[config.mk]
export PLATFORM = ihp-sg13g2
export DESIGN_NAME = time_counter_ud
export DESIGN_NICKNAME = d
export VERILOG_FILES = /design/src/rtl/time_counter_ud.sv
export SDC_FILE = /design/constraint.sdc
export NUM_CORES = 1
export LEC_CHECK = 0
export ABC_AREA = 1
export BUFFER_PORTS_ARGS = -buffer_cell sg13g2_buf_4
export CORE_MARGIN = 20
export CORE_UTILIZATION = 44
export CTS_CLUSTER_SIZE = 5
export DETAILED_ROUTE_END_ITERATION = 6
export PLACE_DENSITY = 0.67
export SYNTH_ARGS = -nofsm -noshare
export SYNTH_HDL_FRONTEND = slang
export SYNTH_SLANG_ARGS = --single-unit
[constraint.sdc]
create_clock -name clock -period 1.4 [get_ports clock]
set_input_delay 0.07 -clock clock [delete_from_list [all_inputs] [get_ports clock]]
set_output_delay 0.07 -clock clock [all_outputs]
set_load 0.05 [all_outputs]
[src/rtl/time_counter_ud.sv]
`default_nettype none
// ============================================================================
//  Module   : time_counter_ud
//  Purpose  : Parametrised up/down time-field counter (sec/min/hour/day).
//             Provides a programmable lower bound, a live inclusive upper bound,
//             parallel load, carry-free adjust inputs, wrap-or-saturate
//             behaviour and automatic correction when max drops below the
//             current value.
//  Ports    : clock        - rising-edge clock
//             reset        - asynchronous active-high reset
//             max          - live upper bound (inclusive)
//             tick_up      - counting increment, may produce carry_flag
//             tick_down    - counting decrement, may produce borrow_flag
//             adjust_up    - setting increment, never produces a flag
//             adjust_down  - setting decrement, never produces a flag
//             load         - parallel load strobe
//             load_value   - value to load (clamped into [VALUE_MIN, max])
//             data_out     - registered field value
//             carry_flag   - one-cycle pulse on up-wrap
//             borrow_flag  - one-cycle pulse on down-wrap
//             at_max       - data_out >= max (combinational)
//             at_min       - data_out <= VALUE_MIN (combinational)
//  Revision : 1.0  initial release
// ============================================================================
module time_counter_ud #(
  parameter int BUS_WIDTH  = 6,
  parameter int VALUE_INIT = 0,
  parameter int VALUE_MIN  = 0,
  parameter int WRAP       = 1
) (
  input  logic                 clock,
  input  logic                 reset,
  input  logic [BUS_WIDTH-1:0] max,
  input  logic                 tick_up,
  input  logic                 tick_down,
  input  logic                 adjust_up,
  input  logic                 adjust_down,
  input  logic                 load,
  input  logic [BUS_WIDTH-1:0] load_value,
  output logic [BUS_WIDTH-1:0] data_out,
  output logic                 carry_flag,
  output logic                 borrow_flag,
  output logic                 at_max,
  output logic                 at_min
);

  localparam logic [BUS_WIDTH-1:0] C_MIN  = BUS_WIDTH'(VALUE_MIN);
  localparam logic [BUS_WIDTH-1:0] C_INIT = BUS_WIDTH'(VALUE_INIT);
  localparam logic                 C_WRAP = (WRAP != 0);

  logic [BUS_WIDTH-1:0] data_q, data_d;
  logic                 carry_q, carry_d;
  logic                 borrow_q, borrow_d;

  logic                 w_illegal;
  logic                 w_tick_act;
  logic                 w_adj_act;
  logic [BUS_WIDTH-1:0] w_up_next;
  logic [BUS_WIDTH-1:0] w_dn_next;
  logic                 w_up_wrap;
  logic                 w_dn_wrap;
  logic [BUS_WIDTH-1:0] w_load_clamped;

  // A bound of zero can never be undercut by an unsigned max, so the check
  // is only built when the lower bound is non-zero.
  generate
    if (VALUE_MIN == 0) begin : g_no_illegal
      assign w_illegal = 1'b0;
    end else begin : g_illegal
      assign w_illegal = (max < C_MIN);
    end
  endgenerate

  assign at_max = (data_q >= max);
  assign at_min = (data_q <= C_MIN);

  // Opposing requests cancel; the pair falls through to the next priority.
  assign w_tick_act = tick_up ^ tick_down;
  assign w_adj_act  = adjust_up ^ adjust_down;

  // Step results shared by tick and adjust paths. Values above max count as
  // at_max, so the +1 can never overflow the bus.
  assign w_up_wrap = at_max & C_WRAP;
  assign w_dn_wrap = at_min & C_WRAP;
  assign w_up_next = at_max ? (C_WRAP ? C_MIN : max)    : (data_q + 1'b1);
  assign w_dn_next = at_min ? (C_WRAP ? max   : data_q) : (data_q - 1'b1);

  assign w_load_clamped = (load_value <= C_MIN) ? C_MIN :
                          ((load_value > max) ? max : load_value);

  always_comb begin
    data_d   = data_q;
    carry_d  = 1'b0;
    borrow_d = 1'b0;
    if (w_illegal) begin
      data_d = C_MIN;
    end else if (load) begin
      data_d = w_load_clamped;
    end else if (w_tick_act) begin
      if (tick_up) begin
        data_d  = w_up_next;
        carry_d = w_up_wrap;
      end else begin
        data_d   = w_dn_next;
        borrow_d = w_dn_wrap;
      end
    end else if (w_adj_act) begin
      data_d = adjust_up ? w_up_next : w_dn_next;
    end else if (data_q > max) begin
      // Live bound fell below the held value (e.g. day 31, month of 30).
      data_d = max;
    end
  end

  always_ff @(posedge clock or posedge reset) begin
    if (reset) begin
      data_q   <= C_INIT;
      carry_q  <= 1'b0;
      borrow_q <= 1'b0;
    end else begin
      data_q   <= data_d;
      carry_q  <= carry_d;
      borrow_q <= borrow_d;
    end
  end

  assign data_out    = data_q;
  assign carry_flag  = carry_q;
  assign borrow_flag = borrow_q;

endmodule
`default_nettype wire

-- After elaboration in Yosys (flattened, before gate mapping)
Index checks and enable logic that the tools add are counted.
- $add $sub $neg: 2
- bitwise gates (word level): 2
- $lt $le $gt $ge: 5
- mux-type cells: 16
- reduce and logical (&&, ||, !) cells: 1
- operators by type and width (operator ; count):
    6-bit 2-to-1 mux ; 10
    6-bit greater-than comparator ; 2
    6-bit by 1-bit <= comparator with 1-bit output, second input constant ; 2
    6-bit by 1-bit adder with 6-bit output, second input constant ; 1
    6-bit >= comparator ; 1
    1-bit 2-to-1 mux ; 6
    6-bit by 1-bit subtractor with 6-bit output, second input constant ; 1
    4-bit nonzero test ; 1
    1-bit XOR ; 2
- output and inout port bits: 10
- register bits after elaboration: 8
- input bits: 19
- logic and storage cells: 29

-- Longest topological paths before layout
Gate-level depths: netlist of the first run.
- depth in word-level cells: 6
- depth in mapped cells: 13
- gate-level depth less buffers: 13

-- Least setup slack after synthesis of the first run
No wires, ideal clock.
- path kind: reg-to-reg
- from: register data_q[3], in the netlist data_out[3]
- to: register data_q[0], in the netlist data_out[0]
- slack: 0.061 ns
- cell stages (with the launch flop): 11
- setup time: 0.122 ns
- data arrival time: 1.217 ns
- cells stage by stage: dfrbpq_1 -> inv_2 -> nand2_2 -> nand2_1 -> nor2_2 -> nand3_1 -> nand2_2 -> nand2_2 -> nand2_2 -> nor2b_1 -> a21oi_2
- longest elaborated chain between the ends: 6
- elaborated cells on any way between the ends: 11
- those cells by class: 3 x order compare; 7 x mux; 1 x reduce/logical
- RTL lines (what ; RTL line ; source):
    start, declared ; 51 ; logic [BUS_WIDTH-1:0] data_q, data_d;
    start signal, assigned ; 121 ; data_q <= data_d;
    6-bit >= comparator (*) ; 74 ; assign at_max = (data_q >= max);
    via at_max ; 43 ; output logic at_max,
    6-bit 2-to-1 mux (*) ; 85 ; assign w_up_next = at_max ? (C_WRAP ? C_MIN : max) : (data_q + 1'b1);
    6-bit 2-to-1 mux ; 108 ; data_d = adjust_up ? w_up_next : w_dn_next;
    6-bit 2-to-1 mux ; 107 ; end else if (w_adj_act) begin
    6-bit 2-to-1 mux (*) ; 99 ; end else if (w_tick_act) begin
    6-bit 2-to-1 mux (*) ; 97 ; end else if (load) begin
Mark *: on every way through the listed nets, which the timed path passes. The rest lies on a longest branch.
A chain may end at the register's enable or synchronous reset.

-- Final worst setup path of the first run
- from: register data_q[3], in the netlist data_out[3]
- to: register data_q[3], in the netlist data_out[3]
- longest elaborated chain between the ends: 6
- elaborated cells on any way between the ends: 13
- those cells by class: 2 x add/sub; 3 x order compare; 7 x mux; 1 x reduce/logical
- RTL lines (what ; RTL line ; source):
    6-bit by 1-bit subtractor with 6-bit output, or another cell as far along ; 86 ; assign w_dn_next = at_min ? (C_WRAP ? max : data_q) : (data_q - 1'b1);
    6-bit 2-to-1 mux (on tied branches) ; 86, 85 ;
    6-bit 2-to-1 mux ; 108 ;
    6-bit 2-to-1 mux ; 107 ;
    6-bit 2-to-1 mux ; 99 ;
    6-bit 2-to-1 mux ; 97 ;
Several ways; a longest one is shown, not always the timed one.

==> impl_metrics.yaml, run 1 <==
place:
  gpl.final_weighted_congestion: 0.488
  placed_cells: 208
  port_buffers: 28
  pre_cts_slack_ns: 0.154
  placedInstanceArea_mm2: 0.00226
  hpwl_um: 3830
cells_and_area:
  final_area_mm2: 0.00229
  design.final.nets: 232
  count_of_inserted_antenna_diode_cells: 0
  area.growth.synth_to_final_pct: 23.8
  fin_cells: 211
  layout-drive-gt1-share_pct: 29.9
yosys:
  total_nets_after_synthesis: 198
  yosys_register_bits: 8
  synth-seq-area-share_pct: 21.2
  postSynthCellCount: 179
  synth.avg_cell_area_um2: 10.3
  ys.warnings.count: 1
  ys.flop_type: "sg13g2_dfrbpq_1"
  mappedNetlistArea_mm2: 0.00185
  synthDistinctLibCells: 23
drt:
  via_density: 5.79
  num_vias: 1222
  first_pass_iters: 4
  drt_drc_violations_left: 0
  detail-route-antenna-nets: 0
  detail_route.iter0.violations: 77
  detail_route.wirelength_um: 4490
  routed_wire_length_per_instance_um: 21.3
clock_tree:
  tritoncts.num_buffers: 3
  postCtsSetupRepairBufs: 0
  clockRootBuffer: "sg13g2_buf_2"
  tritoncts: "done"
  cts_sinks: 8
  ctsHoldBuffers: 0
  ctsLongestPathBuffers: 2
  clock_slew_at_the_register_clock_pins_of_the_worst_setup_and_hold_paths_ns: 0.05
  ctsHtreeMaxLevel: 1
  insertion_delay_ns: 0.16
  ctsResizeCount: 0
floorplan:
  design.die.area_mm2: 0.0110
  die_height_um: 105
  floorplan.core_area_mm2: 0.00389
  io_pins: 29
  tap-cell-count: 0
  starting_density_of_the_core_pct: 47.6
  chipWidth_um: 105
  row_count: 16
timing:
  drv_fanout: 0
  grt_setup_unrepaired: "no"
  setup_tns_ns: 0
  timing.max_slew.rel_slack_pct: 90.4
  timing_worst_slew_pin_value_ns: 0.241
  timing.fmax_ghz: 0.796
  final_min_period_over_clock_period_pct: 89.7
  setup_viol_count_final: 0
  fin_crit_ns: 1.26
  finalHoldViolCount: 0
  timing.clock.skew_ns: 0.00349
  final_critical_path_setup_slack_ns: 0.144
  slew_viol_final: 0
setup_path:
  critical_path_arrival_ns: 1.30
  start_kind: "flop"
  critical_path.endpoint_type: "flop"
  critical_path_fanouts_max: 7
  critical_path_class: "reg2reg"
  crit_required_ns: 1.44
global_route:
  grtUsageTotal_pct: 6.07
  grt_pass1_vias: 1197
  antenna_violations_before_repair: 0
  wire_length_of_the_first_global_routing_pass_um: 7420
  grt_overflow: 0
  grt_max_degree: 9
pwr:
  p_leak_uw: 0.110
  power_density_normalized_to_cell_area_mw_per_mm2: 447
  ir_worst_vdd_mv: 9.15
min_path:
  min-delay-path-class: "in2reg"
status:
  status: "finished clean"
run:
  timing.max_cap.violations: 0
-- where the power goes --
group          internal (µW)  total (µW)  switching [µW]
clock                   42.5        96.7            54.1
sequential               360         405            45.1
combinational            199         523             325
-- flip-flops by register name, indices dropped and copies added (netlist names) --
| signal | count |
|---|---|
| borrow_flag | 1 |
| data_out | 6 |
| carry_flag | 1 |
-- final timing paths --
path	cells past startpoint	slack, ns	end	from
min in group asynchronous	2	0.30	data_out[0]	reset
worst min-delay path	2	0.08	borrow_flag	load
max in group asynchronous	2	1.07	data_out[5]	reset
worst min register to register	2	0.37	data_out[2]	data_out[2]
worst max-delay path	12	0.14	data_out[3]	data_out[3]
worst max register to register	12	0.14	data_out[3]	data_out[3]
-- cell type report --
type	instances	area [µm²]
inverter	26	172
fill	242	1600
multi-input combinational	144	1280
clock buffer	3	27.2
timing repair buffer	30	421
sequential	8	392
-- through the flow --
stage / util, % / hold slack [ns] / power (µW)
after floorplan: - / 0.198 / 760
after global placement: 58.2 / 0.239 / 928
after detailed placement: 58.2 / 0.241 / 932
after CTS: 58.9 / 0.0738 / 1030
after global routing: 58.9 / 0.0770 / 1090
final: 58.9 / 0.0770 / 1030
-- placed cells by master, fill, tap and decap left out, types with 3 or more instances in the layout --
cell,synthesis,layout
sg13g2_nor2_1,19,19
sg13g2_inv_2,8,8
sg13g2_nand2b_1,3,3
sg13g2_o21ai_1,8,8
sg13g2_inv_4,3,3
sg13g2_nand2_1,50,50
sg13g2_nand3_1,10,10
sg13g2_nor2b_1,6,6
sg13g2_buf_2,0,3
sg13g2_nor2_2,5,5
sg13g2_a21oi_2,4,4
sg13g2_xnor2_1,4,4
sg13g2_inv_1,15,15
sg13g2_dfrbpq_1,8,8
sg13g2_nand2_2,12,12
sg13g2_buf_4,0,28
sg13g2_a22oi_1,6,6
sg13g2_a21oi_1,10,10
-- cell families after synthesis --
family,synth area share (%)
AND/OR/NAND/NOR,49.8
buffers and inverters,9.71
XOR/XNOR,3.14
AO/OA/AOI/OAI,16.2
flip-flops,21.2
-- critical path: stages (launching register included) --
cell	delay, ns
sg13g2_dfrbpq_1	0.27
sg13g2_inv_2	0.09
sg13g2_nand2_2	0.05
sg13g2_nand2_1	0.07
sg13g2_nor2_2	0.07
sg13g2_nand3_1	0.13
sg13g2_nand2_2	0.09
sg13g2_nand2_2	0.07
sg13g2_nand2_2	0.10
sg13g2_inv_4	0.06
sg13g2_a21oi_2	0.06
sg13g2_nand2_1	0.06
sg13g2_nand2_1	0.04
-- Yosys cell counts, drive strengths merged (2+ instances only) --
master,instances,area share [%]
nand3,10,4.9
xnor2,4,3.1
a22oi,6,3.5
o21ai,8,3.9
inv,26,9.3
nor3,2,0.98
a21oi,14,8.0
nand2,62,27
nor2,24,10
nor2b,6,2.9
nand2b,3,1.5
dfrbpq,8,21
-- routing by layer --
layer	GRT usage, %	share of wire (%)	routed length, µm
Metal2	16.3	53	2370
Metal3	8.97	43	1910
Metal4	0	4.6	206
Metal5	0	0	0
Power figures use the tool's default switching activity.
==> inputs of run 2 (changes only) <==
--- a/config.mk
+++ b/config.mk
@@ -11,6 +11,8 @@
 export CORE_UTILIZATION = 44
 export CTS_CLUSTER_SIZE = 5
 export DETAILED_ROUTE_END_ITERATION = 6
+export GPL_ROUTABILITY_DRIVEN = 0
+export GPL_TIMING_DRIVEN = 0
 export PLACE_DENSITY = 0.67
 export SYNTH_ARGS = -nofsm -noshare
 export SYNTH_HDL_FRONTEND = slang
==> run 2 against run 1 <==
  * Die area is the same
  * Non-clock buffer count shrank 1
  * Critical endpoint is now data_out[0]
  * Total power is 1.0% lower
  * Maximum frequency decreased by 0.92%
  * Final area shrank 0.40%
  * Critical path type unchanged
==> impl_metrics.yaml, run 2 (synthesized netlist as in run 1, its figures left out) <==
drt:
  via_density: 5.55
  detail_route.iter0.violations: 68
  routed_wire_length_per_instance_um: 20.4
  detail-route-antenna-nets: 0
  detail_route.wirelength_um: 4280
  first_pass_iters: 4
  drt_drc_violations_left: 0
  num_vias: 1166
timing:
  final_min_period_over_clock_period_pct: 90.5
  timing.max_slew.rel_slack_pct: 91.6
  final_critical_path_setup_slack_ns: 0.133
  finalHoldViolCount: 0
  setup_viol_count_final: 0
  fin_crit_ns: 1.27
  timing.clock.skew_ns: 0.00129
  setup_tns_ns: 0
  grt_setup_unrepaired: "no"
  timing.fmax_ghz: 0.789
  drv_fanout: 0
  slew_viol_final: 0
  timing_worst_slew_pin_value_ns: 0.211
min_path:
  min-delay-path-class: "in2reg"
clock_tree:
  ctsHtreeMaxLevel: 1
  ctsHoldBuffers: 0
  cts_sinks: 8
  clock_slew_at_the_register_clock_pins_of_the_worst_setup_and_hold_paths_ns: 0.04
  tritoncts: "done"
  clockRootBuffer: "sg13g2_buf_2"
  insertion_delay_ns: 0.15
  ctsLongestPathBuffers: 2
  postCtsSetupRepairBufs: 0
  ctsResizeCount: 0
  tritoncts.num_buffers: 3
floorplan:
  die_height_um: 105
  starting_density_of_the_core_pct: 47.6
  design.die.area_mm2: 0.0110
  tap-cell-count: 0
  row_count: 16
  io_pins: 29
  floorplan.core_area_mm2: 0.00389
  chipWidth_um: 105
setup_path:
  critical_path_class: "reg2reg"
  critical_path.endpoint_type: "flop"
  critical_path_fanouts_max: 7
  start_kind: "flop"
  crit_required_ns: 1.44
  critical_path_arrival_ns: 1.30
status:
  status: "finished clean"
cells_and_area:
  count_of_inserted_antenna_diode_cells: 0
  commonest_non_fill_non_tap_cell_in_the_layout: "sg13g2_nand2_1"
  layout-drive-gt1-share_pct: 31.0
  design.final.nets: 231
  largest_reg_by_ff_count: "data_out"
  utilization_pct: 58.7
  flip_flop_count_of_the_largest_register_all_copies_and_words_added: 6
  multi_input_area_mm2: 0.00128
  area.growth.synth_to_final_pct: 23.3
  fillerInstances: 250
  final-seq-area_um2: 397
  final_cell_mix: "50 x sg13g2_nand2_1, 27 x sg13g2_buf_4, 19 x sg13g2_nor2_1"
pwr:
  ir_worst_vdd_mv: 2.53
  p_leak_uw: 0.110
  power_density_normalized_to_cell_area_mw_per_mm2: 445
  design_power_total_uw: 1020
place:
  hpwl_um: 3700
  port_buffers: 27
  pre_cts_slack_ns: 0.119
global_route:
  grt_max_degree: 9
  wire_length_of_the_first_global_routing_pass_um: 7170
  grtUsageTotal_pct: 5.84
  grt_overflow: 0
  grt_pass1_vias: 1176
  antenna_violations_before_repair: 0
run:
  timing.max_cap.violations: 0
run 2: layer usage:
metal   routed length [µm]  vias up  track usage [%]  share of wire [%]
Metal5                   0        -                0                  0
Metal4                 212        0                0                5.0
Metal2                2150      491             15.3                 50
Metal3                1910       37             8.94                 45
Metal1                   -      638                -                  -
run 2: cell type report:
type,count,share of cell area (%)
multi-input combinational,144,56.0
timing repair buffer,28,17.5
sequential,8,17.4
inverter,26,7.55
clock buffer,3,1.19
buffer,1,0.318
run 2: critical path, cell delays in order, from the launching register on:
cell and delay (ns):
sg13g2_dfrbpq_1 0.25, sg13g2_inv_2 0.10, sg13g2_nand2_1 0.05, sg13g2_nand2_1 0.06, sg13g2_nor2_2 0.06, sg13g2_nand3_1 0.15, sg13g2_nand2_2 0.11, sg13g2_nand2_2 0.07
sg13g2_nand2_2 0.10, sg13g2_nor2b_1 0.14, sg13g2_a21oi_2 0.06
run 2: per-stage QoR:
step	hold WS, ns	area [µm²]	cells
after floorplan	0.198	1850	179
after global placement	0.285	2240	206
after global routing	0.140	2280	210
after CTS	0.127	2280	210
after detailed placement	0.286	2250	207
final	0.131	2280	210
run 2: path summary, 6_finish.rpt:
path | startpoint | endpoint | slack (ns) | cells after the start
max in group asynchronous | reset | borrow_flag | 1.08 | 2
max | data_out[2] | data_out[0] | 0.13 | 10
min in group asynchronous | reset | data_out[3] | 0.30 | 2
min | tick_down | borrow_flag | 0.13 | 3
min reg2reg | data_out[3] | data_out[3] | 0.35 | 2
max reg2reg | data_out[2] | data_out[0] | 0.13 | 10
run 2: power breakdown:
part | total (µW) | switching (µW) | internal [µW]
Clock | 85.5 | 43.3 | 42.2
Combinational | 517 | 322 | 196
Sequential | 412 | 46.5 | 366
Total | 1020 | 411 | 604
==> inputs of run 3 (changes only) <==
==> constraint.sdc (replaced) <==
create_clock -name clock -period 1.45 [get_ports clock]
set_input_delay 0.0725 -clock clock [delete_from_list [all_inputs] [get_ports clock]]
set_output_delay 0.0725 -clock clock [all_outputs]
set_load 0.05 [all_outputs]
==> run 3 against run 2 <==
  * Critical path depth is the same
  * Non-clock buffer count unchanged
  * Sequential power is 4% lower
  * Largest cell class unchanged
==> impl_metrics.yaml, run 3 (synthesized netlist as in run 1, its figures left out) <==
drt:
  drt_drc_violations_left: 0
  first_pass_iters: 4
  num_vias: 1170
  detail_route.wirelength_um: 4260
  detail-route-antenna-nets: 0
  routed_wire_length_per_instance_um: 20.3
  via_density: 5.57
  detail_route.iter0.violations: 68
cells_and_area:
  largest_reg_by_ff_count: "data_out"
  count_of_inserted_antenna_diode_cells: 0
  area.growth.synth_to_final_pct: 23.0
  layout-drive-gt1-share_pct: 29.5
  final_cell_mix: "50 x sg13g2_nand2_1, 27 x sg13g2_buf_4, 19 x sg13g2_nor2_1"
  flip_flop_count_of_the_largest_register_all_copies_and_words_added: 6
  commonest_non_fill_non_tap_cell_in_the_layout: "sg13g2_nand2_1"
  design.final.nets: 231
pwr:
  power_density_normalized_to_cell_area_mw_per_mm2: 428
  ir_worst_vdd_mv: 2.38
  p_leak_uw: 0.110
  design_power_total_uw: 974
timing:
  timing.max_slew.rel_slack_pct: 91.6
  grt_setup_unrepaired: "no"
  setup_viol_count_final: 0
  drv_fanout: 0
  final_min_period_over_clock_period_pct: 88.2
  setup_tns_ns: 0
  timing.clock.skew_ns: 0.00119
  timing_worst_slew_pin_value_ns: 0.211
  slew_viol_final: 0
  fin_crit_ns: 1.28
  finalHoldViolCount: 0
  timing.fmax_ghz: 0.782
clock_tree:
  ctsHoldBuffers: 0
  tritoncts.num_buffers: 3
  cts_sinks: 8
  ctsHtreeMaxLevel: 1
  tritoncts: "done"
  postCtsSetupRepairBufs: 0
  insertion_delay_ns: 0.15
  ctsResizeCount: 0
  clock_slew_at_the_register_clock_pins_of_the_worst_setup_and_hold_paths_ns: 0.04
  clockRootBuffer: "sg13g2_buf_2"
  ctsLongestPathBuffers: 2
floorplan:
  tap-cell-count: 0
  starting_density_of_the_core_pct: 47.6
  floorplan.core_area_mm2: 0.00389
  design.die.area_mm2: 0.0110
  row_count: 16
  chipWidth_um: 105
  io_pins: 29
  die_height_um: 105
setup_path:
  cp.buffers_inverters: 1
  critical_path_arrival_ns: 1.31
  crit_required_ns: 1.48
  critical_path_fanouts_max: 7
  crit_path_max_incr_delay_ns: 0.28
  end_of_the_worst_register_to_register_path: "data_out[0]"
  worst-r2r-setup-slack_ns: 0.17
  cp_common_cell: "sg13g2_nand2_2"
  start_kind: "flop"
  worst-r2r-cell-count: 10
  critical_path.reg2reg.startpoint: "data_out[4]"
  critical_path.endpoint_type: "flop"
  worst_path_slowest_cell: "sg13g2_dfrbpq_1"
  critical_path_class: "reg2reg"
  timing.critical_path.max_delay_family: "simple AND/OR/NAND/NOR gates"
  path_cells: "inv_2 -> nand2_1 -> nand2_1 -> nor2_2 -> nand3_1 -> nand2_2 -> nand2_2 -> nand2_2 -> nor2b_1 -> a21oi_2"
min_path:
  min_delay_path_depth: 3
  holdCritStartpoint: "tick_down"
  timing.hold.worst_endpoint: "borrow_flag"
  min-delay-path-class: "in2reg"
run:
  timing.max_cap.violations: 0
place:
  hpwl_um: 3700
  port_buffers: 27
global_route:
  grtUsageTotal_pct: 5.84
  antenna_violations_before_repair: 0
  wire_length_of_the_first_global_routing_pass_um: 7170
  grt_overflow: 0
  grt_max_degree: 9
  grt_pass1_vias: 1176
status:
  status: "finished clean"
## run 3: final cells by class
type                            instances  area (µm²)
Buffer                                  1        7.26
Clock buffer                            3        27.2
Fill cell                             250        1610
Inverter                               26         172
Multi-Input combinational cell        144        1280
Sequential cell                         8         392
Timing Repair Buffer                   28         399
## run 3: metal layers
metal	wire, µm	part of all wire, %	GRT usage (%)
Metal2	2130	50	15.3
Metal3	1910	45	8.94
Metal4	220	5.2	0
Metal5	0	0	0
## run 3: worst reg2reg max path: stages, from the launching register on
cell	delay (ns)
sg13g2_dfrbpq_1	0.28
sg13g2_inv_2	0.08
sg13g2_nand2_1	0.04
sg13g2_nand2_1	0.06
sg13g2_nor2_2	0.08
sg13g2_nand3_1	0.15
sg13g2_nand2_2	0.10
sg13g2_nand2_2	0.07
sg13g2_nand2_2	0.10
sg13g2_nor2b_1	0.14
sg13g2_a21oi_2	0.06
## run 3: worst max path at each step
stage	start	to	slack, ns	cells after the start
finish	data_out[4]	data_out[0]	0.17	10
global route	data_out[4]	data_out[3]	0.02	12
CTS	data_out[4]	data_out[3]	0.16	12
detailed placement	data_out[4]	data_out[0]	0.17	10
global placement	data_out[4]	data_out[0]	0.22	10
floorplan	data_out[3]	data_out[0]	0.11	10
## run 3: per-stage QoR
stage | setup WS [ns] | utilization (%) | hold slack (ns) | cell area (µm²) | instances
floorplan | 0.111 | - | 0.201 | 1850 | 179
global placement | 0.215 | 57.6 | 0.288 | 2240 | 206
detailed placement | 0.169 | 57.8 | 0.289 | 2250 | 207
CTS | 0.161 | 58.5 | 0.130 | 2280 | 210
global route | 0.0192 | 58.5 | 0.143 | 2280 | 210
finish | 0.171 | 58.5 | 0.134 | 2280 | 210
## run 3: power breakdown
group / switching, µW / internal [µW]
Clock: 41.8 / 40.8
Combinational: 309 / 189
Sequential: 45.1 / 349
